===== config.mk =====
export PLATFORM = ihp-sg13g2
export DESIGN_NAME = unified_mem_arbiter
export DESIGN_NICKNAME = d
export VERILOG_FILES = /design/src/rtl/unified_mem_arb_pkg.sv /design/src/rtl/mem_arb_select.sv /design/src/rtl/unified_mem_arbiter.sv
export SDC_FILE = /design/constraint.sdc
export NUM_CORES = 1
export LEC_CHECK = 0
export BUFFER_PORTS_ARGS = -buffer_cell sg13g2_buf_4
export CORE_ASPECT_RATIO = 0.6
export CORE_UTILIZATION = 40
export DETAILED_ROUTE_END_ITERATION = 7
export HOLD_SLACK_MARGIN = 0.05
export PLACE_DENSITY_LB_ADDON = 0.12
export SLEW_MARGIN = 20
export SYNTH_ARGS = -nofsm -noshare
export SYNTH_HDL_FRONTEND = slang
export SYNTH_SLANG_ARGS = --single-unit
export TNS_END_PERCENT = 50

===== constraint.sdc =====
create_clock -name clk -period 1 [get_ports clk]
set_input_delay 0.2 -clock clk [delete_from_list [all_inputs] [get_ports clk]]
set_output_delay 0.2 -clock clk [all_outputs]
set_load 0.01 [all_outputs]

===== src/rtl/unified_mem_arb_pkg.sv =====
// Shared types and default sizes for the unified memory arbiter.
package unified_mem_arb_pkg;

    localparam int unsigned DEF_ADDR_WIDTH    = 32;
    localparam int unsigned DEF_DATA_WIDTH    = 32;
    localparam int unsigned DEF_MAX_DM_STREAK = 4;

    typedef enum logic [1:0] {
        IDLE,
        ISSUE,
        WAIT,
        RESP
    } arb_state_t;

    typedef enum logic [1:0] {
        OWN_NONE,
        OWN_IF,
        OWN_DM
    } arb_owner_t;

endpackage


===== src/rtl/mem_arb_select.sv =====
// Owner selection for the unified memory arbiter: data side wins unless it
// has already taken MAX_DM_STREAK grants in a row while fetch was waiting.
module mem_arb_select
    import unified_mem_arb_pkg::*;
#(
    parameter int unsigned MAX_DM_STREAK = DEF_MAX_DM_STREAK
) (
    input  logic       clk,
    input  logic       rst_n,
    input  logic       if_req,
    input  logic       dm_req,
    input  logic       grant,
    output arb_owner_t owner
);

    localparam int unsigned   SW         = $clog2(MAX_DM_STREAK + 1);
    localparam logic [SW-1:0] STREAK_MAX = SW'(MAX_DM_STREAK);

    logic [SW-1:0] streak;

    // Pick the owner from the current requests and the streak count.
    always_comb begin
        owner = OWN_NONE;
        if (dm_req && (!if_req || (streak < STREAK_MAX))) begin
            owner = OWN_DM;
        end else if (if_req) begin
            owner = OWN_IF;
        end
    end

    // Count data grants taken while fetch waits; any other grant clears it.
    always_ff @(posedge clk or negedge rst_n) begin
        if (!rst_n) begin
            streak <= '0;
        end else if (grant) begin
            if ((owner == OWN_DM) && if_req) begin
                if (streak != STREAK_MAX) begin
                    streak <= streak + 1'b1;
                end
            end else begin
                streak <= '0;
            end
        end
    end

endmodule


===== src/rtl/unified_mem_arbiter.sv =====
// Single-port unified memory arbiter between instruction fetch and data
// memory. One transaction outstanding; F/M stall while their access pends.
module unified_mem_arbiter
    import unified_mem_arb_pkg::*;
#(
    parameter int unsigned ADDR_WIDTH    = DEF_ADDR_WIDTH,
    parameter int unsigned DATA_WIDTH    = DEF_DATA_WIDTH,
    parameter int unsigned MAX_DM_STREAK = DEF_MAX_DM_STREAK
) (
    input  logic                    clk,
    input  logic                    rst_n,
    input  logic                    if_req,
    input  logic [ADDR_WIDTH-1:0]   if_addr,
    input  logic                    if_flush,
    output logic [DATA_WIDTH-1:0]   if_rdata,
    output logic                    if_valid,
    input  logic                    dm_req,
    input  logic                    dm_we,
    input  logic [ADDR_WIDTH-1:0]   dm_addr,
    input  logic [DATA_WIDTH-1:0]   dm_wdata,
    input  logic [DATA_WIDTH/8-1:0] dm_be,
    output logic [DATA_WIDTH-1:0]   dm_rdata,
    output logic                    dm_valid,
    output logic                    mem_req,
    output logic                    mem_we,
    output logic [ADDR_WIDTH-1:0]   mem_addr,
    output logic [DATA_WIDTH-1:0]   mem_wdata,
    output logic [DATA_WIDTH/8-1:0] mem_be,
    input  logic                    mem_gnt,
    input  logic                    mem_rvalid,
    input  logic [DATA_WIDTH-1:0]   mem_rdata,
    output logic                    stall_fetch,
    output logic                    stall_mem
);

    arb_state_t state;
    arb_owner_t owner_q;
    arb_owner_t sel_owner;
    logic       discard;
    logic       grant;
    logic       flush_hit;
    logic       done;

    mem_arb_select #(
        .MAX_DM_STREAK(MAX_DM_STREAK)
    ) u_select (
        .clk   (clk),
        .rst_n (rst_n),
        .if_req(if_req),
        .dm_req(dm_req),
        .grant (grant),
        .owner (sel_owner)
    );

    // Grant strobe, fetch-abandon detection and memory completion.
    always_comb begin
        grant     = (state == IDLE) && (if_req || dm_req);
        flush_hit = (owner_q == OWN_IF) && (if_flush || !if_req);
        done      = ((state == ISSUE) && mem_gnt && mem_rvalid) ||
                    ((state == WAIT) && mem_rvalid);
    end

    // Stalls follow the requests, forced low while reset is asserted.
    always_comb begin
        stall_fetch = rst_n && if_req && !if_valid;
        stall_mem   = rst_n && dm_req && !dm_valid;
    end

    // Transaction FSM with registered memory payload, responses and valids.
    always_ff @(posedge clk or negedge rst_n) begin
        if (!rst_n) begin
            state     <= IDLE;
            owner_q   <= OWN_NONE;
            discard   <= 1'b0;
            mem_req   <= 1'b0;
            mem_we    <= 1'b0;
            mem_addr  <= '0;
            mem_wdata <= '0;
            mem_be    <= '0;
            if_rdata  <= '0;
            if_valid  <= 1'b0;
            dm_rdata  <= '0;
            dm_valid  <= 1'b0;
        end else begin
            case (state)
                IDLE: begin
                    if (grant) begin
                        owner_q <= sel_owner;
                        mem_req <= 1'b1;
                        state   <= ISSUE;
                        if (sel_owner == OWN_DM) begin
                            mem_we    <= dm_we;
                            mem_addr  <= dm_addr;
                            mem_wdata <= dm_wdata;
                            mem_be    <= dm_be;
                        end else begin
                            mem_we    <= 1'b0;
                            mem_addr  <= if_addr;
                            mem_wdata <= '0;
                            mem_be    <= '1;
                        end
                    end
                end
                ISSUE, WAIT: begin
                    if (flush_hit) begin
                        discard <= 1'b1;
                    end
                    if ((state == ISSUE) && mem_gnt) begin
                        mem_req <= 1'b0;
                        state   <= WAIT;
                    end
                    // A flush in the completing cycle still suppresses the fetch result.
                    if (done) begin
                        state <= RESP;
                        if (owner_q == OWN_DM) begin
                            dm_rdata <= mem_rdata;
                            dm_valid <= 1'b1;
                        end else if (!(discard || flush_hit)) begin
                            if_rdata <= mem_rdata;
                            if_valid <= 1'b1;
                        end
                    end
                end
                RESP: begin
                    if_valid <= 1'b0;
                    dm_valid <= 1'b0;
                    discard  <= 1'b0;
                    owner_q  <= OWN_NONE;
                    state    <= IDLE;
                end
                default: begin
                    state <= IDLE;
                end
            endcase
        end
    end

endmodule


==> results.toml, run 1 <==
[setup_path]
worstPathArrival_ps = 1310
worst_path_most_repeated_cell = "buf_16"
r2r_cells = 7
crit_path_start_kind = "register"
crit_required_ps = 1240
rrSetupSlack_ps = -60
cpPeakStageDelay_ps = 190
path_max_fanout = 8
worstPathCellList = "nand2b_1 > nand2_2 > nand4_1 > buf_4 > buf_16 > buf_16 > mux2_1"
r2r-start = "state[0]"
slowest_stage = "dfrbpq_2"
r2r_end = "if_rdata[22]"
path_class = "reg2reg"
end_kind = "register"

[logic_synthesis]
syn_area_sq_mm = 0.0111
yosys-mux-area-fraction = 0.212
ys_top_cells_by_area = "dfrbpq_1 64%, mux2_1 21%, o21ai_1 2.9%"
synth_simple_gate_area_frac = 0.0526
synthDistinctLibCells = 27
synthXorXnorAreaFrac = 0
synth_nets = 603
yosysTopAreaCell = "dfrbpq_1"
ys_seq_area_frac = 0.638
yosys_warnings = 1
synth-seq-cells = 144
syn_inst = 463
synth_comb_area_leader = "multiplexers"
synth_compound_area_frac = 0.0423
syn_avg_cell_area_sq_um = 23.9
synth_top_area_share = 0.638

[pwr]
p_sw_uw = 6350
p_sw_frac = 0.225
powerDensity_mw_per_mm2 = 1490
p_total_uw = 28300
intPower_uw = 21900
vdd_ir_drop_max_v = 0.0196
p_comb_frac = 0.298
power_leakage_uw = 0.717
power.share.clock = 0.244
seqPwrFrac = 0.458

[layout]
antenna_cells = 0
final_cell_mix = "290 x buf_4, 140 x dfrbpq_1, 129 x mux2_1, 70 x dlygate4sd3_1"
multiInputGateArea_sq_mm = 0.00340
num-fill-cells = 1063
drive_gt1_frac = 0.416
finalInstanceArea_sq_mm = 0.0190
area_delta_synth_final_pct = 71.5
seq_area_sq_mm = 0.00706
nets = 1090
final_common_cell = "buf_4"

[timing]
rsz0062_at_grt = "yes"
worst_slack_ps = -64.8
maxSlewHeadroom = 0.901
slew_violations = 0
tightest_slew_ps = 248
drv_fanout = 1
holdWs_ps = 73.1
finalCriticalPeriod_ps = 1060
finalSetupViolCount = 59
clock_skew_ps = 3.72
hold_violations = 0
final.setup.tns_ps = -2550
finalCritPeriodShare = 1.06
fmaxAchievable_ghz = 0.939

[placement]
place_area_sq_mm = 0.0159
gp_congestion = 0.566
hpwl_mm = 22.4
place_ws_ps = -186
port_buffers = 277

[floorplan]
taps = 0
ios = 278
rows = 33
die_w_microns = 250
initial_core_util = 0.414
fp.coreArea_sq_mm = 0.0267
die_y_microns = 164
die_area_sq_mm = 0.0409

[drt]
drc = 0
ant_nets = 0
firstDrtPassIters = 4
post_drt_via_cell_ratio = 5.39
drt_iter0_drc = 179
totalWireLength_mm = 30.0
drt-wirelength-per-cell_microns = 31.1
vias = 5195

[cts]
htree_num_levels = 5
clk_latency_ps = 360
cts_tree = "done"
cts-root-buf = "buf_8"
cts_sinks = 144
path_clk_slew_ps = 30
numCtsBuffers = 49
cts_max_path_buffers = 3

[outcome]
status = "complete, but fails checks"
failed_checks = "fanout limit, setup timing"

[flow_run]
drv_cap = 0

[hold_path]
min_path_type = "in2async"

[global_route]
grt_pass1_wl_mm = 44.7
antenna_found_initial = 0
track_usage = 0.0967
grt_max_degree = 17
grt_overflow = 0
grt_pass1_vias = 5834
==> per-stage QoR <==
stage / util / instances
floorplan: - / 463
global placement: 0.596 / 807
detailed placement: 0.596 / 807
CTS: 0.705 / 951
global route: 0.711 / 964
finish: 0.711 / 964
==> cell usage after synthesis <==
cell type / n
dfrbpq_1: 144
mux2_1: 129
inv_1: 41
nand2_1: 41
o21ai_1: 35
buf_4: 12
a21oi_1: 11
buf_2: 9
nor2_1: 7
buf_8: 5
nand3_1: 4
nand3b_1: 4
buf_1: 3
nand2b_1: 3
a21o_1: 2
nor4_1: 2
a221oi_1: 1
a22oi_1: 1
and2_1: 1
and3_1: 1
nand2_2: 1
nand4_1: 1
nor2_2: 1
nor2b_1: 1
nor2b_2: 1
nor3_1: 1
or3_1: 1
==> power groups by stage <==
stage / clock network [uW] / registers (uW) / logic [uW]
final: 6890 / 12900 / 8420
after global routing: 7270 / 13200 / 9040
after global placement: 0 / 12900 / 7880
after CTS: 6950 / 12900 / 8390
after detailed placement: 0 / 12900 / 8010
after floorplan: 0 / 13100 / 2710
==> registers in the layout, summed over array words and instances (netlist names) <==
| name | flops |
|---|---|
| dm_rdata | 32 |
| if_rdata | 32 |
| mem_addr | 32 |
| mem_wdata | 32 |
| mem_be | 4 |
| u_select.streak | 3 |
| owner_q | 2 |
| state | 2 |
| discard | 1 |
| dm_valid | 1 |
| if_valid | 1 |
| mem_req | 1 |
| mem_we | 1 |
==> cell type report <==
type	instances	area share
Multi-Input combinational cell	249	0.179
Inverter	41	0.0119
Timing Repair Buffer	465	0.353
Clock inverter	16	0.00459
Sequential cell	144	0.372
Clock buffer	49	0.0792
==> worst max-delay path: cells and delay by family (launching register included) <==
| kind | cells | cell delay, ps |
|---|---|---|
| flops | 1 | 190 |
| buf+inv | 3 | 290 |
| mux | 1 | 130 |
| simple gates | 3 | 330 |
==> per-layer routing <==
metal | GRT usage | up-vias | wire length (microns)
Metal5 | 0 | - | 0
Metal4 | 0 | 0 | 294
Metal3 | 0.146 | 45 | 12500
Metal2 | 0.253 | 2463 | 17200
Metal1 | - | 2687 | -
==> how the worst max path moves through the flow <==
stage | startpoint | endpoint | slack, ps
2_1_floorplan | if_req | mem_addr[0] | 3
4_1_cts | state[1] | dm_rdata[26] | -50
3_5_place_dp | mem_gnt | if_rdata[23] | -190
3_3_place_gp | if_req | if_rdata[18] | -130
5_1_grt | state[1] | if_rdata[9] | -110
6_report | state[0] | if_rdata[22] | -60
==> timing repair <==
action / 4_1_cts / 5_1_grt
setup buffers: 9 / 13
hold buffers: 70 / 0
hold endpoints to repair: 102 / 0
pin swaps: 3 / 1
resized for setup: 15 / 12
setup endpoints to repair: 95 / 138
==> cells by family (layout without fill, tap and decap cells) <==
logic type / after synthesis / after routing
AO/OA/AOI/OAI: 50 / 50
flip-flops: 144 / 144
AND/OR/NAND/NOR: 70 / 70
buffers and inverters: 70 / 571
multiplexers: 129 / 129
Note: power is estimated with default switching activity, not from simulation.
==> run 2, diff against run 1 <==
--- a/config.mk
+++ b/config.mk
@@ -10,6 +10,7 @@
 export CORE_UTILIZATION = 40
 export DETAILED_ROUTE_END_ITERATION = 7
 export HOLD_SLACK_MARGIN = 0.05
+export MAX_ROUTING_LAYER = Metal4
 export PLACE_DENSITY_LB_ADDON = 0.12
 export SLEW_MARGIN = 20
 export SYNTH_ARGS = -nofsm -noshare
==> run 2 against run 1 <==
Compared with the run above: the flow still finishes with violations (fanout limit, setup timing); sequential power barely moved; cell area rose by 0.86%; clock power barely moved; critical path depth rose by 1; core utilization rose by 0.61 points; cell count rose by 0.21%; non-clock buffer count rose by 2; register-to-register slack barely moved; worst hold slack got worse by 0.79 ps; critical endpoint is now if_rdata[0].
==> results.toml, run 2 (synthesized netlist as in run 1, its figures left out) <==
[outcome]
status = "complete, but fails checks"
failed_checks = "fanout limit, setup timing"

[pwr]
p_sw_uw = 6440
p_sw_frac = 0.226
p_total_uw = 28500
vdd_ir_drop_max_v = 0.0195
intPower_uw = 22100
power_leakage_uw = 0.711
seqPwrFrac = 0.454
powerDensity_mw_per_mm2 = 1490
power.share.clock = 0.242
p_comb_frac = 0.304

[drt]
post_drt_via_cell_ratio = 5.33
firstDrtPassIters = 4
drt-metal2-wl_mm = 17.6
totalWireLength_mm = 30.1
vias = 5149
drt-wirelength-per-cell_microns = 31.2
drc = 0
wl_metal3_mm = 12.4
ant_nets = 0
drt_iter0_drc = 190
dr_wl_metal4_microns = 131

[global_route]
grt_pass1_wl_mm = 44.9
grt_overflow = 0
grt_max_degree = 17
antenna_found_initial = 0
track_usage = 0.134
grt_pass1_vias = 5853

[cts]
cts_sinks = 144
clk_latency_ps = 360
cts_tree = "done"
htree_num_levels = 5
numCtsBuffers = 49
cts-root-buf = "buf_8"
cts_max_path_buffers = 3
path_clk_slew_ps = 30

[timing]
rsz0062_at_grt = "yes"
tightest_slew_ps = 244
fmaxAchievable_ghz = 0.932
clock_skew_ps = 4.73
maxSlewHeadroom = 0.903
drv_fanout = 1
final.setup.tns_ps = -2530
hold_violations = 0
finalCritPeriodShare = 1.07
finalCriticalPeriod_ps = 1070
slew_violations = 0
worst_slack_ps = -72.8
finalSetupViolCount = 67

[setup_path]
r2r-start = "state[1]"
rrSetupSlack_ps = -70
r2r_end = "if_rdata[0]"
path_class = "reg2reg"
end_kind = "register"
cpPeakStageDelay_ps = 190
crit_required_ps = 1240
worstPathArrival_ps = 1310
worstPathCellList = "buf_1 > nand2b_2 > nand2_2 > nand4_1 > buf_4 > buf_16 > buf_8 > mux2_1"
slowest_stage = "dfrbpq_2"
crit_path_start_kind = "register"
r2r_cells = 8
path_max_fanout = 7

[floorplan]
die_area_sq_mm = 0.0409
initial_core_util = 0.414
die_y_microns = 164
fp.coreArea_sq_mm = 0.0267
rows = 33
die_w_microns = 250
taps = 0
ios = 278

[layout]
area_delta_synth_final_pct = 73.0
antenna_cells = 0
final_common_cell = "buf_4"
final_cell_mix = "282 x buf_4, 139 x dfrbpq_1, 129 x mux2_1, 70 x dlygate4sd3_1, 62 x buf_8"
nets = 1092
stdcell_count = 966
drive_gt1_frac = 0.419

[placement]
dp.cells = 807
place_ws_ps = -186
port_buffers = 277
gp_congestion = 0.709
hpwl_mm = 22.4

[hold_path]
min_path_type = "in2async"

[flow_run]
drv_cap = 0
## run 2: critical path: cells and delay by family, from the launching register on
family	cells	cell delay [ps]
flip-flops	1	190
multiplexers	1	130
buffers and inverters	4	380
AND/OR/NAND/NOR	3	240
## run 2: repair_timing
action / CTS / global route
endpoints found under the hold margin: 102 / 0
pin swaps: 3 / 1
setup endpoints to repair: 95 / 139
resized for setup: 15 / 28
hold buffers: 70 / 0
setup buffers: 9 / 15
## run 2: how the worst max path moves through the flow
stage / start / to
CTS: state[1] / dm_rdata[26]
finish: state[1] / if_rdata[0]
global placement: if_req / if_rdata[18]
global route: state[0] / if_rdata[22]
floorplan: if_req / mem_addr[0]
detailed placement: mem_gnt / if_rdata[23]
## run 2: layout make-up
type	instances	area (sq um)
Clock buffer	49	1500
Clock inverter	16	87.1
Fill cell	1052	7560
Inverter	41	227
Multi-Input combinational cell	249	3410
Sequential cell	144	7060
Timing Repair Buffer	467	6850
## run 2: power groups by stage
stage	clock, uW	combinational [uW]	sequential [uW]
after floorplan	0	2710	13100
after global placement	0	7880	12900
after detailed placement	0	8010	12900
after CTS	6950	8390	12900
after global routing	7280	9270	13200
final	6910	8660	13000
## run 2: routing by layer
layer	global-route usage	up-vias	part of all wire
Metal1	-	2689	-
Metal2	0.252	2434	0.58
Metal3	0.147	26	0.41
Metal4	0	0	0.0043
Metal5	-	-	0
## run 2: through the flow
step,util,cell area (sq um),hold slack (ps)
3_3_place_gp,0.596,15900,276
3_5_place_dp,0.596,15900,279
2_1_floorplan,-,11100,276
4_1_cts,0.705,18800,69.6
5_1_grt,0.717,19100,51.8
6_report,0.717,19100,72.3
==> run 3, diff against run 2 <==
--- a/config.mk
+++ b/config.mk
@@ -5,10 +5,10 @@
 export SDC_FILE = /design/constraint.sdc
 export NUM_CORES = 1
 export LEC_CHECK = 0
-export BUFFER_PORTS_ARGS = -buffer_cell sg13g2_buf_4
 export CORE_ASPECT_RATIO = 0.6
 export CORE_UTILIZATION = 40
 export DETAILED_ROUTE_END_ITERATION = 7
+export DONT_BUFFER_PORTS = 1
 export HOLD_SLACK_MARGIN = 0.05
 export MAX_ROUTING_LAYER = Metal4
 export PLACE_DENSITY_LB_ADDON = 0.12
==> run 3 against run 2 <==
Compared with the run above: the flow finishes with violations (hold timing, fanout limit, setup timing); worst hold slack worse by 130 ps; first-iteration DRC count is 27% lower; cell count is 28% lower; die area stayed put; non-clock buffer count is 275 lower; clock skew is 4.1 ps higher; sequential share of layout area is 8.5 points higher; critical endpoint is now dm_rdata[21]; critical path depth is 1 lower; count of clock-buffer cells in the layout stayed put.
==> results.toml, run 3 (synthesized netlist as in run 1, its figures left out) <==
[outcome]
status = "complete, but fails checks"
failed_checks = "hold timing, fanout limit, setup timing"

[placement]
gp_congestion = 0.723
port_buffers = 0
hpwl_mm = 17.7
place_ws_ps = -104
dp.cells = 486
place_area_sq_mm = 0.0115

[timing]
maxSlewHeadroom = 0.914
hold_violations = 18
finalSetupViolCount = 58
slew_violations = 0
worst_slack_ps = -88.3
finalCriticalPeriod_ps = 1090
drv_fanout = 1
finalCritPeriodShare = 1.09
fmaxAchievable_ghz = 0.919
rsz0062_at_grt = "yes"
clock_skew_ps = 8.84
tightest_slew_ps = 216
holdWs_ps = -60.1

[setup_path]
crit_family = "buffers and inverters"
path_buf_inv = 4
end_kind = "register"
worstPathCellList = "nand3b_1 > buf_1 > a21oi_2 > buf_8 > buf_16 > buf_1 > mux2_1"
r2r-start = "state[1]"
path_max_fanout = 8
r2r_end = "dm_rdata[21]"
crit_required_ps = 1240
rrSetupSlack_ps = -90
r2r_cells = 7
path_class = "reg2reg"
worst_path_most_repeated_cell = "buf_1"
worstPathArrival_ps = 1330
crit_path_start_kind = "register"
cpPeakStageDelay_ps = 190
slowest_stage = "dfrbpq_2"

[layout]
drive_gt1_frac = 0.158
final_common_cell = "dfrbpq_1"
final_cell_mix = "141 x dfrbpq_1, 129 x mux2_1, 118 x dlygate4sd3_1, 58 x buf_8, 56 x inv_1"
antenna_cells = 0
nets = 817
stdcell_count = 691
finalInstanceArea_sq_mm = 0.0156
area_delta_synth_final_pct = 40.6

[floorplan]
rows = 33
die_w_microns = 250
initial_core_util = 0.414
ios = 278
taps = 0
die_y_microns = 164
die_area_sq_mm = 0.0409
fp.coreArea_sq_mm = 0.0267

[flow_run]
drv_cap = 0

[cts]
cts_max_path_buffers = 3
clk_latency_ps = 370
cts-root-buf = "buf_8"
cts_sinks = 144
htree_num_levels = 5
cts_tree = "done"
numCtsBuffers = 49
path_clk_slew_ps = 30

[global_route]
grt_max_degree = 147
antenna_found_initial = 0
grt_pass1_vias = 4640
grt_overflow = 0
track_usage = 0.115
grt_pass1_wl_mm = 37.9

[drt]
totalWireLength_mm = 26.5
drc = 0
ant_nets = 0
post_drt_via_cell_ratio = 6.10
drt-wirelength-per-cell_microns = 38.3
firstDrtPassIters = 4
drt_iter0_drc = 139
vias = 4213

[pwr]
p_sw_frac = 0.223
p_sw_uw = 5600
power_leakage_uw = 0.872
p_comb_frac = 0.176
p_total_uw = 25100
intPower_uw = 19500
powerDensity_mw_per_mm2 = 1610
vdd_ir_drop_max_v = 0.0111
power.share.clock = 0.273
seqPwrFrac = 0.551

[hold_path]
min_path_type = "in2async"
## run 3: cell count changes in the layout (fill, tap and decap cells not counted), moves of 2 or more
cell and delta:
buf_2 -16, buf_16 +2, dfrbpq_2 -2, buf_8 -4
buf_4 -276, buf_1 -29, dlygate4sd3_1 +48, dfrbpq_1 +2
## run 3: repair_timing
action	4_1_cts	5_1_grt
hold endpoints to repair	179	36
endpoints found under the setup margin	108	130
setup buffers	10	12
hold buffers	113	5
pin swaps	4	4
gates resized for setup	20	25
## run 3: cell type report
class / count / area [sq um]
multi-input cells: 249 / 3410
clock inverters: 16 / 87.1
flip-flops and latches: 144 / 7060
fillers: 1254 / 11100
clock buffers: 49 / 1500
inverters: 41 / 225
repair buffers: 192 / 3270
## run 3: worst max-delay path by stage
| stage | from | to | slack, ps | cells past startpoint |
|---|---|---|---|---|
| floorplan | if_req | mem_addr[0] | 3 | 7 |
| global placement | state[0] | mem_wdata[28] | -80 | 7 |
| detailed placement | state[1] | dm_rdata[8] | -100 | 5 |
| CTS | state[1] | dm_rdata[13] | -70 | 7 |
| global route | state[1] | dm_rdata[21] | -140 | 7 |
| finish | state[1] | dm_rdata[21] | -90 | 7 |
## run 3: worst register-to-register path, stage delays in order, from the launching register on
cell and delay [ps]:
dfrbpq_2 190, nand3b_1 160, buf_1 110, a21oi_2 80
buf_8 100, buf_16 80, buf_1 80, mux2_1 170
## run 3: power by group through the flow
| stage | Combinational, uW | Clock (uW) | Sequential [uW] |
|---|---|---|---|
| 3_3_place_gp | 3500 | 0 | 14000 |
| 4_1_cts | 4120 | 6930 | 13900 |
| 3_5_place_dp | 3620 | 0 | 13900 |
| 5_1_grt | 4800 | 7230 | 14200 |
| 2_1_floorplan | 2710 | 0 | 13100 |
| 6_report | 4420 | 6840 | 13800 |
## run 3: stage by stage
step / utilization / setup TNS [ps]
final: 0.582 / -2720
after global routing: 0.582 / -8420
after CTS: 0.569 / -2710
after detailed placement: 0.430 / -5790
after global placement: 0.430 / -3670
after floorplan: - / 0
## run 3: metal layers
| metal | vias to the layer above | routed length (microns) | global-route usage |
|---|---|---|---|
| Metal3 | 42 | 11300 | 0.130 |
| Metal2 | 2028 | 15000 | 0.211 |
| Metal4 | 0 | 223 | 0.000435 |
| Metal1 | 2143 | - | - |
| Metal5 | - | 0 | - |
